This design was run with modified .lib files in place of the original ASAP7 PDK's. Gate delays, capacitances and power were changed (see the excerpt below), so these are not the results of the original ASAP7. The PDK's .lef, .gds and wire RC files are unchanged.

===== src/rtl/uart_tx_arbiter_if.sv =====
// Requester/UART-side bundle for uart_tx_arbiter. The slave modport is the
// arbiter's view; the master modport is the requesters' and UART's view.
interface uart_tx_arbiter_if;
  logic [2:0]  req;
  logic [23:0] req_data;
  logic [2:0]  req_last;
  logic [2:0]  ack;
  logic        tx_full;
  logic        wr_uart;
  logic [7:0]  wr_data;
  logic [1:0]  grant;
  logic        busy;

  modport slave  (input  req, req_data, req_last, tx_full,
                  output ack, wr_uart, wr_data, grant, busy);
  modport master (output req, req_data, req_last, tx_full,
                  input  ack, wr_uart, wr_data, grant, busy);
endinterface


===== src/rtl/uart_tx_arbiter.sv =====
// Three-requester byte arbiter feeding a UART TX FIFO. Round-robin by default;
// define UART_TX_ARB_PRIO_EN to give requester 0 fixed top priority.
module uart_tx_arbiter #(
  parameter int unsigned MAX_BURST = 16
) (
  input  logic              clk,
  input  logic              rst_n,
  uart_tx_arbiter_if.slave  bus
);

  localparam logic [0:0] S_IDLE = 1'b0;
  localparam logic [0:0] S_SEND = 1'b1;

  logic [0:0] r_state;
  logic [1:0] r_grant;
  logic [1:0] r_ptr;
  logic [7:0] r_cnt;

  logic       w_req_g;
  logic       w_last_g;
  logic [7:0] w_byte;
  logic [1:0] w_win;
  logic       w_beat;
  logic       w_done;
  logic       w_release;

  function automatic logic [1:0] inc3(input logic [1:0] x);
    return (x == 2'd2) ? 2'd0 : x + 2'd1;
  endfunction

  function automatic logic bit_at(input logic [2:0] v, input logic [1:0] i);
    case (i)
      2'd0:    return v[0];
      2'd1:    return v[1];
      2'd2:    return v[2];
      default: return 1'b0;
    endcase
  endfunction

  // Granted requester's lines; grant==3 (idle) selects nothing.
  always_comb begin
    w_req_g  = 1'b0;
    w_last_g = 1'b0;
    w_byte   = 8'h00;
    case (r_grant)
      2'd0: begin w_req_g = bus.req[0]; w_last_g = bus.req_last[0]; w_byte = bus.req_data[7:0];   end
      2'd1: begin w_req_g = bus.req[1]; w_last_g = bus.req_last[1]; w_byte = bus.req_data[15:8];  end
      2'd2: begin w_req_g = bus.req[2]; w_last_g = bus.req_last[2]; w_byte = bus.req_data[23:16]; end
      default: ;
    endcase
  end

`ifdef UART_TX_ARB_PRIO_EN
  // Requester 0 always wins; 1 and 2 alternate using the same pointer.
  always_comb begin
    w_win = 2'd0;
    if (bus.req[0])          w_win = 2'd0;
    else if (r_ptr == 2'd2)  w_win = bus.req[2] ? 2'd2 : 2'd1;
    else                     w_win = bus.req[1] ? 2'd1 : 2'd2;
  end
`else
  logic [1:0] w_p1;
  logic [1:0] w_p2;
  assign w_p1 = inc3(r_ptr);
  assign w_p2 = inc3(w_p1);

  // Later assignments override: the first hit in ptr, ptr+1, ptr+2 wins.
  always_comb begin
    w_win = w_p2;
    if (bit_at(bus.req, w_p1))  w_win = w_p1;
    if (bit_at(bus.req, r_ptr)) w_win = r_ptr;
  end
`endif

  assign w_beat    = (r_state == S_SEND) & w_req_g & ~bus.tx_full;
  assign w_done    = w_beat & (w_last_g | (({1'b0, r_cnt} + 9'd1) == 9'(MAX_BURST)));
  assign w_release = (r_state == S_SEND) & (~w_req_g | w_done);

  assign bus.wr_uart = w_beat;
  assign bus.wr_data = w_beat ? w_byte : 8'h00;
  assign bus.ack     = w_beat ? (3'b001 << r_grant) : 3'b000;
  assign bus.grant   = r_grant;
  assign bus.busy    = (r_state == S_SEND);

  always_ff @(posedge clk or negedge rst_n) begin
    if (!rst_n) begin
      r_state <= S_IDLE;
      r_grant <= 2'd3;
      r_ptr   <= 2'd0;
      r_cnt   <= 8'd0;
    end else begin
      case (r_state)
        S_IDLE: begin
          if (|bus.req) begin
            r_state <= S_SEND;
            r_grant <= w_win;
            r_cnt   <= 8'd0;
          end
        end
        default: begin
          // Abandon, end of message and burst limit all release the same way.
          if (w_release) begin
            r_state <= S_IDLE;
            r_grant <= 2'd3;
            r_ptr   <= inc3(r_grant);
          end else if (w_beat) begin
            r_cnt <= r_cnt + 8'd1;
          end
        end
      endcase
    end
  end

endmodule


===== src/flat_wrapper.sv =====
// flat-port wrapper written by rule: the top's interface ports become plain ports
module uart_tx_arbiter_flat 
#(
  parameter int unsigned MAX_BURST = 16
)
  (clk, rst_n, bus_req, bus_req_data, bus_req_last, bus_tx_full, bus_ack, bus_wr_uart, bus_wr_data, bus_grant, bus_busy);
  uart_tx_arbiter_if bus_i ();
  input  logic clk;
  input  logic rst_n;
  input wire logic [$bits(bus_i.req)-1:0] bus_req;
  input wire logic [$bits(bus_i.req_data)-1:0] bus_req_data;
  input wire logic [$bits(bus_i.req_last)-1:0] bus_req_last;
  input wire logic [$bits(bus_i.tx_full)-1:0] bus_tx_full;
  output wire logic [$bits(bus_i.ack)-1:0] bus_ack;
  output wire logic [$bits(bus_i.wr_uart)-1:0] bus_wr_uart;
  output wire logic [$bits(bus_i.wr_data)-1:0] bus_wr_data;
  output wire logic [$bits(bus_i.grant)-1:0] bus_grant;
  output wire logic [$bits(bus_i.busy)-1:0] bus_busy;
  assign bus_i.req = bus_req;
  assign bus_i.req_data = bus_req_data;
  assign bus_i.req_last = bus_req_last;
  assign bus_i.tx_full = bus_tx_full;
  assign bus_ack = bus_i.ack;
  assign bus_wr_uart = bus_i.wr_uart;
  assign bus_wr_data = bus_i.wr_data;
  assign bus_grant = bus_i.grant;
  assign bus_busy = bus_i.busy;
  uart_tx_arbiter #(.MAX_BURST(MAX_BURST)) u_core (.clk(clk), .rst_n(rst_n), .bus(bus_i));
endmodule

===== config.mk =====
export PLATFORM = asap7
export DESIGN_NAME = uart_tx_arbiter_flat
export DESIGN_NICKNAME = d
export VERILOG_FILES = /design/src/rtl/uart_tx_arbiter_if.sv /design/src/rtl/uart_tx_arbiter.sv /design/src/flat_wrapper.sv
export SDC_FILE = /design/constraint.sdc
export NUM_CORES = 1
export LEC_CHECK = 0
export BUFFER_PORTS_ARGS = -buffer_cell BUFx2_ASAP7_75t_R
export CORE_MARGIN = 1
export CORE_UTILIZATION = 54
export CORNER = WC
export CTS_CLUSTER_SIZE = 30
export DETAILED_ROUTE_END_ITERATION = 10
export PLACE_DENSITY_LB_ADDON = 0.15
export SETUP_SLACK_MARGIN = 40.0
export SLEW_MARGIN = 10
export SYNTH_ARGS = -nofsm -noshare
export SYNTH_HDL_FRONTEND = slang
export SYNTH_SLANG_ARGS = --single-unit
export WC_NLDM_LIB_FILES = /design/modified/asap7sc7p5t_AO_RVT_SS_nldm_211120.lib /design/modified/asap7sc7p5t_INVBUF_RVT_SS_nldm_220122.lib /design/modified/asap7sc7p5t_OA_RVT_SS_nldm_211120.lib /design/modified/asap7sc7p5t_SIMPLE_RVT_SS_nldm_211120.lib /design/modified/asap7sc7p5t_SEQ_RVT_SS_nldm_220123.lib

===== constraint.sdc =====
# times in ps, capacitances in fF
create_clock -name clk -period 1190 [get_ports clk]
set_input_delay 178.5 -clock clk [delete_from_list [all_inputs] [get_ports clk]]
set_output_delay 178.5 -clock clk [all_outputs]
set_load 5 [all_outputs]

===== asap7_excerpts/config.mk =====
# Excerpt of asap7/config.mk
# A value set with ?= is a default, which the design's own settings replace.
export DONT_USE_CELLS          = *x1p*_ASAP7* *xp*_ASAP7*
export DONT_USE_CELLS          += SDF* ICG*
export PLACE_DENSITY ?= 0.60
export MIN_ROUTING_LAYER       ?= M2
export MIN_CLK_ROUTING_LAYER   ?= M4
export MAX_ROUTING_LAYER       ?= M7

===== asap7_excerpts/tech.lef =====
# Excerpt of asap7/lef/asap7_tech_1x_201209.lef
LAYER M1
  TYPE ROUTING ;
  DIRECTION VERTICAL ;
  PITCH 0.036 ;
  WIDTH 0.018 ;
END M1
LAYER M2
  TYPE ROUTING ;
  DIRECTION HORIZONTAL ;
  WIDTH 0.018 ;
  PITCH 0.045 0.036 ;
END M2
LAYER M3
  TYPE ROUTING ;
  DIRECTION VERTICAL ;
  PITCH 0.036 ;
  WIDTH 0.018 ;
END M3
LAYER M4
  TYPE ROUTING ;
  DIRECTION HORIZONTAL ;
  PITCH 0.048 ;
  WIDTH 0.024 ;
END M4
LAYER M5
  TYPE ROUTING ;
  DIRECTION VERTICAL ;
  PITCH 0.048 ;
  WIDTH 0.024 ;
END M5
LAYER M6
  TYPE ROUTING ;
  DIRECTION HORIZONTAL ;
  PITCH 0.064 ;
  WIDTH 0.032 ;
END M6
LAYER M7
  TYPE ROUTING ;
  DIRECTION VERTICAL ;
  PITCH 0.064 ;
  WIDTH 0.032 ;
  TYPE ROUTING ;
  DIRECTION VERTICAL ;
END M7
# Excerpt of asap7/lef/asap7sc7p5t_28_R_1x_220121a.lef
SITE asap7sc7p5t
  CLASS CORE ;
  SIZE 0.054 BY 0.270 ;
END asap7sc7p5t

===== asap7_excerpts/setRC.tcl =====
# Excerpt of asap7/setRC.tcl
# Resistance in kohm and capacitance in fF, per um of wire. Final timing uses extracted values instead.
set_layer_rc -layer M2 -resistance 4.62311E-02 -capacitance 1.84542E-01
set_layer_rc -layer M3 -resistance 3.63251E-02 -capacitance 1.53955E-01
set_layer_rc -layer M4 -resistance 2.03083E-02 -capacitance 1.89434E-01
set_layer_rc -layer M5 -resistance 1.93005E-02 -capacitance 1.71593E-01
set_layer_rc -layer M6 -resistance 1.18619E-02 -capacitance 1.76146E-01
set_layer_rc -layer M7 -resistance 1.25311E-02 -capacitance 1.47030E-01
set_wire_rc -signal -resistance 3.23151E-02 -capacitance 1.73323E-01
set_wire_rc -clock -resistance 5.13971E-02 -capacitance 1.44549E-01

===== asap7_excerpts/modified/cells.lib =====
/* modified .lib: these are not the original PDK's values */
/* An excerpt, not the whole library; the values are the modified ones that the flow read. It holds,
   for a selection of cell families, the type with the most total area after synthesis (run 1). Some
   cells of the worst setup path after layout (run 1) are included. Delay tables are given for some
   arcs of that path, cut to the rows and columns near its slews and loads. Of an arc's conditions,
   only those that set its delay on the path are kept. The other tables are samples, cut to their
   first index points. Units and nominal conditions, the same in each file, are given once. Other
   cells, attributes and tables are omitted. */
/* /design/modified/asap7sc7p5t_AO_RVT_SS_nldm_211120.lib (modified) */
library (asap7sc7p5t_AO_RVT_SS_nldm_211120) {
  delay_model : table_lookup;
  capacitive_load_unit (1,ff);
  leakage_power_unit : "1pW";
  time_unit : "1ps";
  voltage_unit : "1V";
  nom_voltage : 0.63;
  lu_table_template (delay_template_7x7_x1) {
    variable_1 : input_net_transition;
    variable_2 : total_output_net_capacitance;
  }
  power_lut_template (power_template_7x7_x1) {
    variable_1 : input_transition_time;
    variable_2 : total_output_net_capacitance;
  }
  cell (AO21x1_ASAP7_75t_R) {
    area : 0.08748;
    leakage_power () {
      value : 3254.96;
    }
    pin (Y) {
      direction : output;
      function : "(A1 * A2) + (B)";
      internal_power () {
        related_pin : "B";
        when : "(!A1 * !A2)";
        rise_power (power_template_7x7_x1) {
          index_1 ("5, 10");
          index_2 ("0.72, 1.44");
          values ( \
            "0.0668796, 0.0690736", \
            "0.0649423, 0.0672212" \
          );
        }
      }
    }
    pin (A1) {
      direction : input;
      capacitance : 0.571102;
      rise_capacitance : 0.571102;
      fall_capacitance : 0.562837;
    }
    pin (A2) {
      direction : input;
      capacitance : 0.58636;
      rise_capacitance : 0.586096;
      fall_capacitance : 0.58636;
    }
    pin (B) {
      direction : input;
      capacitance : 0.587347;
      rise_capacitance : 0.583129;
      fall_capacitance : 0.587347;
    }
  }
  cell (AO222x2_ASAP7_75t_R) {
    area : 0.17496;
    pin (Y) {
      direction : output;
      function : "(A1 * A2) + (B1 * B2) + (C1 * C2)";
      timing () {
        related_pin : "A2";
        timing_sense : positive_unate;
        timing_type : combinational;
        when : "(A1 * B1 * !B2 * C1 * !C2)";
        cell_fall (delay_template_7x7_x1) {
          index_1 ("40, 80, 160");
          index_2 ("1.44, 2.88");
          values ( \
            "76.5275, 83.7375", \
            "84.0849, 91.2896", \
            "95.7338, 103.302" \
          );
        }
      }
    }
    pin (A1) {
      direction : input;
      capacitance : 0.561519;
      rise_capacitance : 0.557162;
      fall_capacitance : 0.561519;
    }
    pin (A2) {
      direction : input;
      capacitance : 0.528407;
      rise_capacitance : 0.528407;
      fall_capacitance : 0.52725;
    }
    pin (B1) {
      direction : input;
      capacitance : 0.558109;
      rise_capacitance : 0.553191;
      fall_capacitance : 0.558109;
    }
    pin (B2) {
      direction : input;
      capacitance : 0.510869;
      rise_capacitance : 0.510869;
      fall_capacitance : 0.508896;
    }
    pin (C1) {
      direction : input;
      capacitance : 0.607666;
      rise_capacitance : 0.607666;
      fall_capacitance : 0.606567;
    }
    pin (C2) {
      direction : input;
      capacitance : 0.559527;
      rise_capacitance : 0.559527;
      fall_capacitance : 0.55346;
    }
  }
}
/* /design/modified/asap7sc7p5t_INVBUF_RVT_SS_nldm_220122.lib (modified) */
library (asap7sc7p5t_INVBUF_RVT_SS_nldm_211120) {
  lu_table_template (delay_template_7x7_x1) {
    variable_1 : input_net_transition;
    variable_2 : total_output_net_capacitance;
  }
  cell (BUFx2_ASAP7_75t_R) {
    area : 0.0729;
    pin (Y) {
      direction : output;
      function : "A";
      timing () {
        related_pin : "A";
        timing_sense : positive_unate;
        timing_type : combinational;
        cell_fall (delay_template_7x7_x1) {
          index_1 ("20, 40, 80");
          index_2 ("1.44, 2.88, 5.76");
          values ( \
            "52.4039, 59.7951, 72.3564", \
            "63.5828, 70.9863, 83.4977", \
            "81.2269, 89.1211, 102.114" \
          );
        }
      }
    }
    pin (A) {
      direction : input;
      capacitance : 0.52676;
      rise_capacitance : 0.52676;
      fall_capacitance : 0.52663;
    }
  }
  cell (BUFx6f_ASAP7_75t_R) {
    area : 0.1458;
    leakage_power () {
      value : 6562.94;
    }
    pin (Y) {
      direction : output;
      function : "A";
    }
    pin (A) {
      direction : input;
      capacitance : 1.16401;
      rise_capacitance : 1.16401;
      fall_capacitance : 1.16274;
    }
  }
  cell (INVx1_ASAP7_75t_R) {
    area : 0.04374;
    leakage_power () {
      value : 784.945;
    }
    pin (Y) {
      direction : output;
      function : "!A";
      timing () {
        related_pin : "A";
        timing_sense : negative_unate;
        timing_type : combinational;
        cell_fall (delay_template_7x7_x1) {
          index_1 ("80, 160");
          index_2 ("1.44, 2.88");
          values ( \
            "41.2863, 56.3556", \
            "56.1533, 76.9183" \
          );
        }
      }
    }
    pin (A) {
      direction : input;
      capacitance : 0.463013;
      rise_capacitance : 0.463013;
      fall_capacitance : 0.46249;
    }
  }
}
/* /design/modified/asap7sc7p5t_OA_RVT_SS_nldm_211120.lib (modified) */
library (asap7sc7p5t_OA_RVT_SS_nldm_211120) {
  lu_table_template (delay_template_7x7_x1) {
    variable_1 : input_net_transition;
    variable_2 : total_output_net_capacitance;
  }
  cell (OAI21x1_ASAP7_75t_R) {
    area : 0.11664;
    leakage_power () {
      value : 3169.29;
    }
    pin (Y) {
      direction : output;
      function : "(!A1 * !A2) + (!B)";
      timing () {
        related_pin : "A1";
        timing_sense : negative_unate;
        timing_type : combinational;
        cell_rise (delay_template_7x7_x1) {
          index_1 ("5, 10");
          index_2 ("0.72, 1.44");
          values ( \
            "23.1215, 30.2761", \
            "25.28, 32.4007" \
          );
        }
      }
    }
    pin (A1) {
      direction : input;
      capacitance : 0.997393;
      rise_capacitance : 0.997393;
      fall_capacitance : 0.987926;
    }
    pin (A2) {
      direction : input;
      capacitance : 0.848136;
      rise_capacitance : 0.848136;
      fall_capacitance : 0.846324;
    }
    pin (B) {
      direction : input;
      capacitance : 1.13253;
      rise_capacitance : 1.13164;
      fall_capacitance : 1.13253;
    }
  }
}
/* /design/modified/asap7sc7p5t_SIMPLE_RVT_SS_nldm_211120.lib (modified) */
library (asap7sc7p5t_SIMPLE_RVT_SS_nldm_211120) {
  lu_table_template (delay_template_7x7_x1) {
    variable_1 : input_net_transition;
    variable_2 : total_output_net_capacitance;
  }
  power_lut_template (power_template_7x7_x1) {
    variable_1 : input_transition_time;
    variable_2 : total_output_net_capacitance;
  }
  cell (AND2x2_ASAP7_75t_R) {
    area : 0.08748;
    leakage_power () {
      value : 4539.5;
    }
    pin (Y) {
      direction : output;
      function : "(A * B)";
      timing () {
        related_pin : "A";
        timing_sense : positive_unate;
        timing_type : combinational;
        cell_fall (delay_template_7x7_x1) {
          index_1 ("40, 80");
          index_2 ("2.88, 5.76, 11.52");
          values ( \
            "72.4496, 84.8474, 107.276", \
            "91.4896, 104.149, 126.634" \
          );
        }
      }
      internal_power () {
        related_pin : "B";
        rise_power (power_template_7x7_x1) {
          index_1 ("5, 10, 20");
          index_2 ("1.44, 2.88, 5.76");
          values ( \
            "0.144402, 0.150694, 0.156282", \
            "0.142636, 0.148511, 0.154252", \
            "0.138943, 0.144384, 0.149805" \
          );
        }
      }
    }
    pin (A) {
      direction : input;
      capacitance : 0.487771;
      rise_capacitance : 0.487771;
      fall_capacitance : 0.476498;
    }
    pin (B) {
      direction : input;
      capacitance : 0.534523;
      rise_capacitance : 0.533978;
      fall_capacitance : 0.534523;
    }
  }
  cell (NAND2x1_ASAP7_75t_R) {
    area : 0.08748;
    leakage_power () {
      value : 1336.07;
    }
    pin (Y) {
      direction : output;
      function : "(!A) + (!B)";
      timing () {
        related_pin : "A";
        timing_sense : negative_unate;
        timing_type : combinational;
        cell_rise (delay_template_7x7_x1) {
          index_1 ("5, 10");
          index_2 ("0.72, 1.44");
          values ( \
            "16.9077, 22.269", \
            "18.7649, 24.1722" \
          );
        }
      }
    }
    pin (A) {
      direction : input;
      capacitance : 0.887903;
      rise_capacitance : 0.887903;
      fall_capacitance : 0.856723;
    }
    pin (B) {
      direction : input;
      capacitance : 0.887466;
      rise_capacitance : 0.887378;
      fall_capacitance : 0.887466;
    }
  }
  cell (NOR2x1_ASAP7_75t_R) {
    area : 0.08748;
    leakage_power () {
      value : 2637.43;
    }
    pin (Y) {
      direction : output;
      function : "(!A * !B)";
      timing () {
        related_pin : "A";
        timing_sense : negative_unate;
        timing_type : combinational;
        cell_rise (delay_template_7x7_x1) {
          index_1 ("5, 10");
          index_2 ("0.72, 1.44");
          values ( \
            "13.6658, 18.2229", \
            "15.2653, 19.8562" \
          );
        }
      }
    }
    pin (A) {
      direction : input;
      capacitance : 0.911999;
      rise_capacitance : 0.885699;
      fall_capacitance : 0.911999;
    }
    pin (B) {
      direction : input;
      capacitance : 0.926984;
      rise_capacitance : 0.926984;
      fall_capacitance : 0.925313;
    }
  }
  cell (OR3x1_ASAP7_75t_R) {
    area : 0.08748;
    leakage_power () {
      value : 1502.17;
    }
    pin (Y) {
      direction : output;
      function : "(A) + (B) + (C)";
      timing () {
        related_pin : "A";
        timing_sense : positive_unate;
        timing_type : combinational;
        cell_rise (delay_template_7x7_x1) {
          index_1 ("5, 10");
          index_2 ("0.72, 1.44, 2.88");
          values ( \
            "23.871, 29.9183, 41.5064", \
            "26.035, 32.1122, 43.7548" \
          );
        }
      }
    }
    pin (A) {
      direction : input;
      capacitance : 0.439343;
      rise_capacitance : 0.439343;
      fall_capacitance : 0.438751;
    }
    pin (B) {
      direction : input;
      capacitance : 0.408722;
      rise_capacitance : 0.403447;
      fall_capacitance : 0.408722;
    }
    pin (C) {
      direction : input;
      capacitance : 0.409139;
      rise_capacitance : 0.401992;
      fall_capacitance : 0.409139;
    }
  }
  cell (TIEHIx1_ASAP7_75t_R) {
    area : 0.04374;
    leakage_power () {
      value : 2.2909;
    }
    pin (H) {
      direction : output;
      function : "1";
    }
  }
}
/* /design/modified/asap7sc7p5t_SEQ_RVT_SS_nldm_220123.lib (modified) */
library (asap7sc7p5t_SEQ_RVT_SS_nldm_220123) {
  lu_table_template (delay_template_7x7) {
    variable_1 : input_net_transition;
    variable_2 : total_output_net_capacitance;
  }
  power_lut_template (passive_power_template_7x1) {
    variable_1 : input_transition_time;
  }
  cell (DFFASRHQNx1_ASAP7_75t_R) {
    area : 0.37908;
    leakage_power () {
      value : 4044.43;
    }
    pin (QN) {
      direction : output;
      function : "IQN";
      timing () {
        related_pin : "CLK";
        timing_sense : non_unate;
        timing_type : rising_edge;
        cell_rise (delay_template_7x7) {
          index_1 ("20, 40, 80");
          index_2 ("5.76, 11.52, 23.04");
          values ( \
            "116.175, 152.251, 221.304", \
            "122.617, 158.751, 227.883", \
            "132.756, 168.881, 237.999" \
          );
        }
      }
    }
    pin (CLK) {
      direction : input;
      capacitance : 0.342846;
      rise_capacitance : 0.342846;
      fall_capacitance : 0.342383;
      internal_power () {
        when : "(!D * !RESETN * !SETN * !QN)";
        rise_power (passive_power_template_7x1) {
          index_1 ("5, 10");
          values ( \
            "0.297175, 0.294974" \
          );
        }
      }
    }
    pin (D) {
      direction : input;
      capacitance : 0.416971;
      rise_capacitance : 0.416971;
      fall_capacitance : 0.412137;
    }
    pin (RESETN) {
      direction : input;
      capacitance : 0.55618;
      rise_capacitance : 0.55618;
      fall_capacitance : 0.553842;
    }
    pin (SETN) {
      direction : input;
      capacitance : 0.810864;
      rise_capacitance : 0.810864;
      fall_capacitance : 0.810461;
    }
    ff (IQN,IQNN) {
      clear : "!SETN";
      clocked_on : "CLK";
      next_state : "!D";
      preset : "!RESETN";
    }
  }
}

# results with the modified .lib
Yosys cells after proc, flatten, opt, wreduce, memory -nomap -nowiden
Index checks and enable logic that the tools add are counted.

cells by class
  $lt $le $gt $ge = 0
  reductions and logical operators = 8
  divide/modulo/power cells = 0
  shift-type cells = 1
  equal/unequal tests = 10
  $add $sub $neg = 5
  multiply operators = 0
  bitwise operators = 8
  mux-type cells = 22

operators by type and width
  cell                   number
  $mux W8                5
  $pmux W8 S3            1
  $mux W2                8
  $pmux W1 S3            4
  $add A8 B1 Y9 const B  1
  $eq A9 B5 Y1 const B   1
  $add A8 B1 Y8 const B  1
  $add A2 B1 Y2 const B  3
  $eq A2 B1 Y1 const B   3
  $eq A2 B2 Y1 const B   3
  $logic_not A2 Y1       3
  $ne A2 B2 Y1 const B   3
  $and A1 B1 Y1          4
  $reduce_and A2 Y1      2
  $mux W1                3
  $mux W3                1
  $reduce_and A3 Y1      1
  $reduce_or A3 Y1       1
  $shl A1 B2 Y3 const A  1
  $not A1 Y1             2
  $or A1 B1 Y1           2
  $reduce_bool A2 Y1     1

word-level totals
  input bits = 33
  memory bits (writable) = 0
  latch bits = 0
  register bits = 13
  logic and storage cells = 58
  output and inout port bits = 15
  bits in read-only memories = 0
  memories = 0

Depth between registers and ports, before layout
Gate-level depths: netlist (run 1).

  depth after elaboration = 9
  mapped depth = 9
  mapped depth without buffers = 6

Worst setup path before layout (run 1)
Ideal clock, no wire load.

  kind = input to output
  from = input bus_req[0]
  to = output bus_wr_data[0]
  setup slack = 386.8 ps
  required time = 1011.5 ps
  arrival = 624.7 ps
  path buffers = 2
  stages on the path = 8
  cell sequence = AND2x2 AO21x1 AO22x1 BUFx6f AND2x4 AND3x1 BUFx3 AO222x2

on the way
  word-level cells in the longest chain between the ends = 4

ends and longest elaborated chain
  what                         RTL line               text
  start: declaration           flat_wrapper.sv:10     input wire logic [$bits(bus_i.req)-1:0] bus_req;
  $pmux W1 S3                  uart_tx_arbiter.sv:45  case (r_grant)
  $and A1 B1 Y1 (2 in series)  uart_tx_arbiter.sv:75  assign w_beat = (r_state == S_SEND) & w_req_g & ~bus.tx_full;
  net bus_wr_uart              flat_wrapper.sv:15     output wire logic [$bits(bus_i.wr_uart)-1:0] bus_wr_uart;
  $mux W8                      uart_tx_arbiter.sv:80  assign bus.wr_data = w_beat ? w_byte : 8'h00;
  end: declaration             flat_wrapper.sv:16     output wire logic [$bits(bus_i.wr_data)-1:0] bus_wr_data;

The timed path passes the listed nets, and every way through them passes these cells.

Worst setup path after layout (run 1)
  from = register u_core.r_grant[1] (netlist: u_core.bus.grant[1])
  to = output bus_wr_data[4]

on the way
  word-level cells in the longest chain between the ends = 5
  elaborated cells on any way between the ends = 8
  classes of those cells = eq/ne (2); mux (3); bitwise (2); reduce/logical (1)

ends and longest elaborated chain
  what                                        RTL line               text
  start: declaration                          uart_tx_arbiter.sv:15  logic [1:0] r_grant;
  start signal: assignment                    uart_tx_arbiter.sv:96  r_grant <= w_win;
  $eq A2 B2 Y1, or another cell as far along  uart_tx_arbiter.sv:45
  $pmux W1 S3                                 uart_tx_arbiter.sv:45
  $and A1 B1 Y1 (2 in series)                 uart_tx_arbiter.sv:75
  $mux W8 (*)                                 uart_tx_arbiter.sv:80

Mark *: on every way between the ends. The rest lies on a longest branch, timed or not.

Use of the excerpt's cells after synthesis (run 1)
cells by type
  library cell      number  area of all instances (um^2)
  DFFASRHQNx1       13      4.928
  AO21x1            16      1.400
  AND2x2            10      0.875
  AO222x2           5       0.875
  OAI21x1           6       0.700
  NAND2x1           7       0.612
  BUFx6f            3       0.437
  INVx1             10      0.437
  NOR2x1            4       0.350
  OR3x1             4       0.350
  BUFx2             2       0.146
  TIEHIx1           1       0.044
  other types (21)  42      4.782
  all cells         123     15.936

Slew, load and delay along the final worst setup path (run 1)
Extracted parasitics: loads include the wires, and delays are computed at the effective capacitance, not at the whole load.

start of the path
  kind = register to output
  launch clock arrival = 98.5 ps

arcs
  library cell  pins     transitions  wire delay to the input (ps)  slew at the input (ps)  output load (fF)  cell delay (ps)
  DFFASRHQNx1   CLK->QN  rise->rise   0.0                           51.5                    7.71              137.4
  INVx1         A->Y     rise->fall   0.8                           122.5                   2.49              62.3
  AND2x2        A->Y     fall->fall   0.1                           69.4                    3.70              89.9
  AO22x1        B1->Y    fall->fall   0.2                           47.1                    7.05              87.8
  AND2x4        A->Y     fall->fall   0.3                           86.3                    1.18              78.9
  AND3x1        C->Y     fall->fall   0.1                           21.5                    3.85              68.0
  AO222x2       A2->Y    fall->fall   0.2                           71.8                    0.70              78.8
  BUFx2         A->Y     fall->fall   0.1                           22.1                    5.22              70.9

at the end point
  arrival = 774.8 ps
  required time = 1011.5 ps
  setup slack = 236.7 ps

# results with the modified .lib
==> results by group, run 1 <==
Run status
  – Status: finished clean

Synth
  – Adder-cell area share of the yosys netlist: 0%
  – Parity-gate share of the synthesized area counting xor and xnor cells: 0%
  – Warning count from the yosys run: 1
  – Dominant combinational cell family by area after synthesis: compound AO/OA/AOI/OAI gates
  – Synth Cell Area: 15.9 sq um
  – Synthesized-area fraction occupied by ao, oa, aoi and oai cells: 32.6%
  – Seq/Total Area, Yosys: 30.9%
  – Mean post-synth cell area: 0.130 sq um
  – Simple-gate area share of the yosys netlist: 27.0%
  – Distinct cells, synth: 33
  – Flops & latches, synth: 13
  – Post-synthesis cell count: 123

Routing
  – Post-route DRC: 0
  – Vias after detailed routing: 1,406
  – Via/cell ratio: 6.51
  – Routed wire length: 361 um
  – Detail-routed net length per standard cell: 1.67 um
  – TritonRoute pass-1 iters: 3
  – Starting DRT DRC Count: 24
  – Residual antenna-violating net count after detailed routing: 0

Job
  – Max-cap violations: 0

Layout
  – Antenna Diode Count: 0
  – Filler instances: 145
  – Post-synthesis to final-layout area growth: 27.4%
  – Leading cell type in the layout, fill and taps excluded: BUFx2
  – # nets final: 212
  – Post-layout instance count excluding filler cells: 216
  – Proportion of layout cells with a drive suffix above 1: ~44%
  – Final cell utilization of the core: 73.3%
  – Most frequent cells in the layout: BUFx2 (50), AO21x1 (16), DFFASRHQNx1 (13), TIEHIx1 (13), INVx1 (11)

Die
  – Die area: 55.2 sq um
  – Chip height: 7.43 um
  – Overall die width: about 7.4 um
  – Row count: 19
  – Initial standard-cell utilization of the core: between 50% and 60%
  – Number of placed I/O pins: 48
  – Standard cell core area: 27.7 sq um

Setup path
  – Worst setup EP type: primary output
  – Endpoint required time on the critical path: 1012 ps
  – Largest driver fanout on the critical path: 11
  – Critical Setup Path Class: flop to primary output
  – Reg-to-reg critical path startpoint: u_core.r_cnt[0]
  – Startpoint of the most critical setup path: u_core.bus.grant[1]
  – Critical Path AT: 775 ps
  – Element type at the critical path start: flop

Power and ir drop
  – Tot Pwr: roughly 0.065 mW
  – Peak supply drop: about 1.6 mV
  – Power density cells: 3180 mW/mm^2
  – LEAKAGE: 333 nW

Clock network
  – Post-cts hold buffer count: 0
  – Total clock buffers created by CTS: 3
  – Post-CTS Setup Repair Bufs: 0
  – Longest Clk Path Bufs: 2
  – Clock tree from TritonCTS: done
  – Clk pin slew, worst setup/hold paths: 51 ps
  – Clock latency at the later pin of the worst-skew pair: about 99 ps
  – Number of resized instances in the post-cts repair step: 0
  – Library cell used as clock root buffer: BUFx2
  – Clock net sink count: 13
  – H-tree lvl count: 1

Timing
  – Worst clock skew: 7.47 ps
  – Slew of the pin with the lowest slew margin: 155 ps
  – Period utilization: 80.1%
  – Setup TNS after final layout: 0 ps
  – Final number of hold-violating endpoints: 0
  – Hold WS: 96.3 ps
  – Highest achievable clock rate: ~1.0 GHz
  – Worst max-slew margin expressed relative to the limit: 51.7%
  – Min cycle time layout: ~950 ps
  – Unrepaired setup endpoints after global routing: false
  – Final count of negative-setup-slack endpoints: 0
  – Number of max-slew violations in the final report: 0

GRT
  – M2 global-route usage: 19.4%
  – Remaining Overflow, GRT: 0
  – Number of global-route vias before repair: 1,353
  – Global-route usage over all layers: under 10%
  – Largest net degree at the start of global routing: 14
  – M4 usage in global routing: 2.32%
  – Global-route wire length before repair: 604 um
  – M3 usage in global routing: around 15%
  – GRT Max-Usage Layer: M2

Placement
  – Post-DP HPWL: 297 um
  – Number of port buffers: 47
  – Placed Instances: about 210
  – RD Place Congestion: between 0.4 and 0.5

Min path
  – Launch instance of the worst min-delay path: u_core.r_cnt[4]
  – HP Class: flop to flop
-- registers in the layout, indices dropped and copies added, names as in the netlist --
signal            cells
u_core.r_ptr          2
u_core.r_cnt          8
u_core.bus.busy       1
u_core.bus.grant      2
-- cell usage after synthesis (all sizes together) --
cell	number	area, sq um
AND2	11	1.02
AND3	10	0.875
AO21	16	1.40
AO22	4	0.525
AO221	2	0.306
AO222	5	0.875
AO32	1	0.117
AOI21	2	0.233
AOI22	2	0.292
BUF	8	0.962
DFFASRHQN	13	4.93
INV	11	0.510
NAND2	7	0.612
NAND3	1	0.160
NOR2	5	0.496
NOR3	1	0.160
OA21	5	0.510
OA211	2	0.233
OAI21	6	0.700
OR2	2	0.204
OR3	4	0.350
OR4	3	0.306
OR5	1	0.117
TIEHI	1	0.0437
-- cells by family (layout without fill, tap and decap cells) --
logic type | count (synthesis) | count (layout)
buffers and inverters | 19 | 62
DFF | 13 | 13
other | 1 | 13
and+or+nand+nor | 45 | 45
AOI/OAI and AO/OA | 45 | 45
-- per-layer routing --
metal,wire (um),vias to the layer above
M5,14,0
M6,0,0
M1,-,544
M4,33,22
M7,0,-
M2,145,747
M3,167,93
-- worst paths after layout --
check | endpoint | slack [ps] | cells past startpoint
min | u_core.r_cnt[4] | 96 | 1
min reg2reg | u_core.r_cnt[4] | 96 | 1
min in group asynchronous | u_core.r_cnt[5] | 101 | 1
max in group asynchronous | u_core.bus.grant[0] | 1024 | 1
max | bus_wr_data[4] | 237 | 7
max reg2reg | u_core.r_cnt[6] | 513 | 6
-- report_power, final --
part | switching (mW) | leakage (nW) | internal [mW]
Combinational | 0.0197 | 302 | 0.0158
Clock | 0.00277 | 3.67 | 0.00162
Sequential | 0.00683 | 27.4 | 0.0175
-- worst max-delay path, cell delays in order, from the launching register on --
cell and delay (ps):
DFFASRHQNx1 137, INVx1 62, AND2x2 90, AO22x1 88
AND2x4 79, AND3x1 68, AO222x2 79, BUFx2 71
-- per-stage QoR --
| stage | worst slack [ps] | instance area (sq um) |
|---|---|---|
| 3_3_place_gp | 322 | 20.0 |
| 2_1_floorplan | 387 | 16.5 |
| 4_1_cts | 237 | 20.3 |
| 3_5_place_dp | 312 | 20.0 |
| 5_1_grt | 204 | 20.3 |
| 6_report | 237 | 20.3 |
-- cell type report --
cell class | count | area, sq um | area share, %
Tap cell | 38 | 1.11 | 5.46
Timing Repair Buffer | 47 | 3.43 | 16.9
Sequential cell | 13 | 4.93 | 24.3
Multi-Input combinational cell | 90 | 9.49 | 46.8
Clock inverter | 1 | 0.0437 | 0.216
Tie cell | 13 | 0.569 | 2.80
Inverter | 11 | 0.510 | 2.51
Clock buffer | 3 | 0.219 | 1.08
(Power assumes the default switching activity.)
==> run 2: changes to the inputs <==
--- a/config.mk
+++ b/config.mk
@@ -7,7 +7,7 @@
 export LEC_CHECK = 0
 export BUFFER_PORTS_ARGS = -buffer_cell BUFx2_ASAP7_75t_R
 export CORE_MARGIN = 1
-export CORE_UTILIZATION = 54
+export CORE_UTILIZATION = 45
 export CORNER = WC
 export CTS_CLUSTER_SIZE = 30
 export DETAILED_ROUTE_END_ITERATION = 10
==> constraint.sdc (replaced) <==
# times in ps, capacitances in fF
create_clock -name clk -period 830 [get_ports clk]
set_input_delay 124.5 -clock clk [delete_from_list [all_inputs] [get_ports clk]]
set_output_delay 124.5 -clock clk [all_outputs]
set_load 5 [all_outputs]
# results with the modified .lib
==> run 2 against run 1 <==
  * Core utilization shrank 10 points
  * Hold slack lost 52 ps
  * Register-to-register slack lost 380 ps
  * Clock power grew 72%
  * Via count grew 0.71%
  * Worst setup slack lost 170 ps
  * Global-route usage shrank 0.69 points
  * Clock skew is essentially flat
==> results by group, run 2 (synthesis results as in run 1) <==
Clock network
  – H-tree lvl count: 1
  – Clock tree from TritonCTS: done
  – Clk pin slew, worst setup/hold paths: roughly 52 ps
  – Total clock buffers created by CTS: 3
  – Library cell used as clock root buffer: BUFx2
  – Longest Clk Path Bufs: 2
  – Clock net sink count: 13
  – Clock latency at the later pin of the worst-skew pair: 99 ps

Setup path
  – Ordered cell list for the critical path: AND2x2 > AO21x1 > AO22x2 > AND2x4 > AND3x2 > AO222x2 > BUFx3
  – Critical Path AT: ~640 ps
  – Element type at the critical path start: flop
  – Endpoint required time on the critical path: 706 ps
  – Largest driver fanout on the critical path: 8
  – Library cell contributing the largest single delay on the critical path: DFFASRHQNx1
  – Worst setup EP type: primary output
  – Critical Setup Path Class: flop to primary output
  – Largest stage delay, worst path: 114 ps

Timing
  – Min cycle time layout: ~760 ps
  – Final count of negative-setup-slack endpoints: 0
  – Final number of hold-violating endpoints: 0
  – Period utilization: about 92%
  – Setup TNS after final layout: 0 ps
  – Hold WS: between 40 and 50 ps
  – Worst setup slack after layout: 65.9 ps
  – Worst clock skew: 7.46 ps
  – Number of max-slew violations in the final report: 0
  – Worst max-slew margin expressed relative to the limit: 50.7%
  – Unrepaired setup endpoints after global routing: false
  – Highest achievable clock rate: about 1.3 GHz
  – Slew of the pin with the lowest slew margin: 158 ps

Layout
  – Post-layout instance count excluding filler cells: 225
  – Final std cell area, no fill: 21.0 sq um
  – Flip-flop count of the largest register after layout: 8
  – Post-synthesis to final-layout area growth: 31.5%
  – Most flop-heavy register: u_core.r_cnt
  – Antenna Diode Count: 0
  – Most frequent cells in the layout: BUFx2 (50), AO21x1 (16), DFFASRHQNx1 (13), TIEHIx1 (13)
  – Leading cell type in the layout, fill and taps excluded: BUFx2
  – # nets final: roughly 220
  – Proportion of layout cells with a drive suffix above 1: 47.0%
  – Final cell utilization of the core: 62.8%

Placement
  – Place WS: ~62 ps
  – Post-DP HPWL: ~310 um
  – Placed Instances: 218
  – Post-placement cell area: just over 20 sq um
  – RD Place Congestion: 0.534
  – Number of port buffers: between 40 and 50

Die
  – Number of placed I/O pins: 48
  – Chip height: a little under 8 um
  – Overall die width: 7.95 um
  – Initial standard-cell utilization of the core: 47.7%
  – Die area: between 60 and 70 sq um
  – Row count: 21
  – Standard cell core area: about 33 sq um

GRT
  – Number of global-route vias before repair: 1,366
  – Global-route usage over all layers: 7.44%
  – Largest net degree at the start of global routing: 14
  – Remaining Overflow, GRT: 0
  – Global-route wire length before repair: between 500 and 600 um

Routing
  – TritonRoute pass-1 iters: 3
  – Post-route DRC: 0
  – Starting DRT DRC Count: 39
  – Residual antenna-violating net count after detailed routing: 0
  – Routed wire length: 384 um
  – Via/cell ratio: 6.29
  – Vias after detailed routing: 1,416
  – Detail-routed net length per standard cell: 1.71 um

Power and ir drop
  – LEAKAGE: 351 nW
  – Peak supply drop: between 2 and 2.5 mV
  – Tot Pwr: 0.0963 mW
  – Power density cells: around 4600 mW/mm^2

Min path
  – HP Class: primary input to asynchronous set/reset pin

Job
  – Max-cap violations: 0

Run status
  – Status: finished clean
-- run 2: worst max-delay path: cells and delay by family (launching register included) --
kind / cells / cell delay (ps)
and+or+nand+nor: 3 / 189
AOI/OAI and AO/OA: 3 / 174
DFF: 1 / 114
buffers and inverters: 1 / 62
-- run 2: worst paths after layout --
kind	start	to	slack, ps	cells after the start
max	u_core.bus.grant[0]	bus_wr_data[7]	66	7
min	rst_n	u_core.r_cnt[2]	44	1
max reg2reg	u_core.bus.grant[0]	u_core.r_cnt[6]	136	7
min reg2reg	u_core.r_cnt[4]	u_core.r_cnt[4]	97	1
max in group asynchronous	rst_n	u_core.bus.grant[0]	718	1
min in group clk	bus_req[0]	u_core.bus.grant[0]	90	3
-- run 2: metal layers --
layer | vias up | wire length (um) | global-route usage (%)
M1 | 554 | - | -
M7 | - | 0 | 0
M4 | 23 | 54 | 3.48
M3 | 95 | 191 | 15.7
M2 | 744 | 117 | 14.5
M6 | 0 | 0 | 0
M5 | 0 | 20 | 2.62
-- run 2: repair_timing --
item | in CTS | in global routing
setup endpoints to repair | 5 | 5
setup buffers | 1 | 2
hold buffers | 0 | 0
cloned | 0 | 0
resized for setup | 2 | 5
pin swaps | 0 | 1
-- run 2: power by group --
| part | switching (mW) | internal [mW] | total [mW] |
|---|---|---|---|
| clock network | 0.00410 | 0.00346 | 0.00756 |
| logic | 0.0321 | 0.0245 | 0.0569 |
| registers | 0.00677 | 0.0251 | 0.0319 |
-- run 2: final cells by class --
class	count	area [sq um]
Sequential cell	13	4.93
Clock buffer	4	0.335
Tie cell	13	0.569
Multi-Input combinational cell	90	9.52
Tap cell	42	1.22
Timing Repair Buffer	52	3.86
Fill cell	192	12.4
Inverter	11	0.510
==> run 3: changes to the inputs <==
--- a/config.mk
+++ b/config.mk
@@ -5,12 +5,15 @@
 export SDC_FILE = /design/constraint.sdc
 export NUM_CORES = 1
 export LEC_CHECK = 0
+export ABC_CLOCK_PERIOD_IN_PS = 830
 export BUFFER_PORTS_ARGS = -buffer_cell BUFx2_ASAP7_75t_R
 export CORE_MARGIN = 1
 export CORE_UTILIZATION = 45
 export CORNER = WC
 export CTS_CLUSTER_SIZE = 30
 export DETAILED_ROUTE_END_ITERATION = 10
+export GPL_TIMING_DRIVEN = 0
+export HOLD_SLACK_MARGIN = 3.0
 export PLACE_DENSITY_LB_ADDON = 0.15
 export SETUP_SLACK_MARGIN = 40.0
 export SLEW_MARGIN = 10
# results with the modified .lib
==> run 3 against run 2 <==
  * Total power grew 8.1%
  * Cell count grew 4.0%
  * Hold slack lost 1.9 ps
  * Clock skew shrank 0.89 ps
  * Clock power grew 2.6%
  * Worst setup slack lost 15 ps
  * Core utilization grew 4.0 points
  * Global-route usage shrank 0.17 points
  * Sequential cell count is the same
==> results by group, run 3 (synthesis results as in run 1) <==
GRT
  – Global-route usage over all layers: 7.27%
  – Number of global-route vias before repair: between 1,000 and 1,500
  – Largest net degree at the start of global routing: 14
  – Remaining Overflow, GRT: 0
  – Global-route wire length before repair: approximately 600 um

Run status
  – Status: finished clean

Clock network
  – Clock net sink count: 13
  – Library cell used as clock root buffer: BUFx2
  – Clk pin slew, worst setup/hold paths: 54 ps
  – Longest Clk Path Bufs: 2
  – Total clock buffers created by CTS: 3
  – H-tree lvl count: 1
  – Clock tree from TritonCTS: done
  – Clock latency at the later pin of the worst-skew pair: 100 ps

Setup path
  – Worst setup EP type: primary output
  – Critical Setup Path Class: flop to primary output
  – Critical Path AT: 654 ps
  – Endpoint required time on the critical path: 706 ps
  – Element type at the critical path start: flop
  – Largest driver fanout on the critical path: 6

Layout
  – Post-synthesis to final-layout area growth: 39.9%
  – Leading cell type in the layout, fill and taps excluded: BUFx2
  – # nets final: ~230
  – Proportion of layout cells with a drive suffix above 1: 49.0%
  – Most flop-heavy register: u_core.r_cnt
  – Area of the multi-input gates: 9.56 sq um
  – Flip-flop count of the largest register after layout: 8
  – Register cell area after layout: 4.93 sq um
  – Final cell utilization of the core: roughly 67%
  – Most frequent cells in the layout: BUFx2 (54), AO21x1 (16), DFFASRHQNx1 (13), TIEHIx1 (13)
  – Filler instances: approximately 180
  – Antenna Diode Count: 0

Die
  – Row count: 21
  – Standard cell core area: ~33 sq um
  – Number of placed I/O pins: 48
  – Initial standard-cell utilization of the core: a little under half
  – Die area: around 63 sq um
  – Overall die width: 7.95 um
  – Chip height: just under 8 um

Placement
  – Number of port buffers: 47
  – Post-DP HPWL: 304 um
  – RD Place Congestion: 0.559

Timing
  – Slew of the pin with the lowest slew margin: 155 ps
  – Highest achievable clock rate: 1.28 GHz
  – Final number of hold-violating endpoints: 0
  – Min cycle time layout: about 780 ps
  – Number of max-slew violations in the final report: 0
  – Worst max-slew margin expressed relative to the limit: 51.7%
  – Worst clock skew: 6.58 ps
  – Final count of negative-setup-slack endpoints: 0
  – Period utilization: 93.8%
  – Setup TNS after final layout: 0 ps
  – Hold WS: 42.2 ps
  – Unrepaired setup endpoints after global routing: true

Routing
  – Via/cell ratio: 6.24
  – Routed wire length: roughly 370 um
  – Vias after detailed routing: 1,459
  – Post-route DRC: 0
  – Starting DRT DRC Count: 38
  – Residual antenna-violating net count after detailed routing: 0
  – Detail-routed net length per standard cell: 1.58 um
  – TritonRoute pass-1 iters: 4

Power and ir drop
  – LEAKAGE: 398 nW
  – Tot Pwr: 0.104 mW
  – Power density cells: 4670 mW/mm^2
  – Peak supply drop: 2.81 mV

Min path
  – HP Class: primary input to asynchronous set/reset pin

Job
  – Max-cap violations: 0
## run 3: per-layer routing
layer,global-route usage (%),routed length [um],up-vias
M6,0,0,0
M3,15.0,174,112
M5,2.90,19,0
M1,-,-,572
M4,2.80,56,22
M2,14.8,119,753
M7,0,0,-
## run 3: critical path: stages, from the launching register on
cell,delay [ps]
DFFASRHQNx1,102
BUFx6f,63
AND2x4,50
AO22x2,55
AND2x4,57
AND3x1,42
BUFx3,56
AO222x2,73
BUFx6f,53
## run 3: layout make-up
type | count | share of cell area (%)
plain buffers | 7 | 3.66
repair buffers | 54 | 19.3
clock buffers | 4 | 1.50
flip-flops and latches | 13 | 22.1
tie cells | 13 | 2.55
inverters | 11 | 2.49
well taps | 42 | 5.49
multi-input cells | 90 | 42.9
## run 3: through the flow
stage               instances  cell area [sq um]  setup slack, ps
floorplan                 135               16.5             99.1
global placement          224               21.1             43.5
detailed placement        224               21.1             37.7
CTS                       234               22.4             23.5
global route              234               22.3             35.5
finish                    234               22.3             51.3
## run 3: final timing paths
path | slack [ps] | depth (start not counted) | start | end
setup / recovery | 51 | 8 | u_core.bus.grant[0] | bus_wr_data[1]
hold / removal | 42 | 1 | rst_n | u_core.r_cnt[6]
max in group asynchronous | 722 | 1 | rst_n | u_core.bus.grant[0]
min in group clk | 88 | 3 | bus_req[0] | u_core.bus.grant[0]
setup reg to reg | 114 | 10 | u_core.bus.grant[0] | u_core.r_cnt[6]
hold reg to reg | 97 | 1 | u_core.r_cnt[4] | u_core.r_cnt[4]
## run 3: repair_timing
item                       4_1_cts  5_1_grt
cloned                           0        0
setup endpoints to repair        6        5
pin swaps                        4        1
gates resized for setup         20        0
hold buffers                     0        0
setup buffers                    6        1
## run 3: where the power goes
part           internal, mW  switching [mW]  leakage [nW]
clock network       0.00346         0.00429          5.47
registers            0.0251         0.00502          27.4
logic                0.0299          0.0360           365
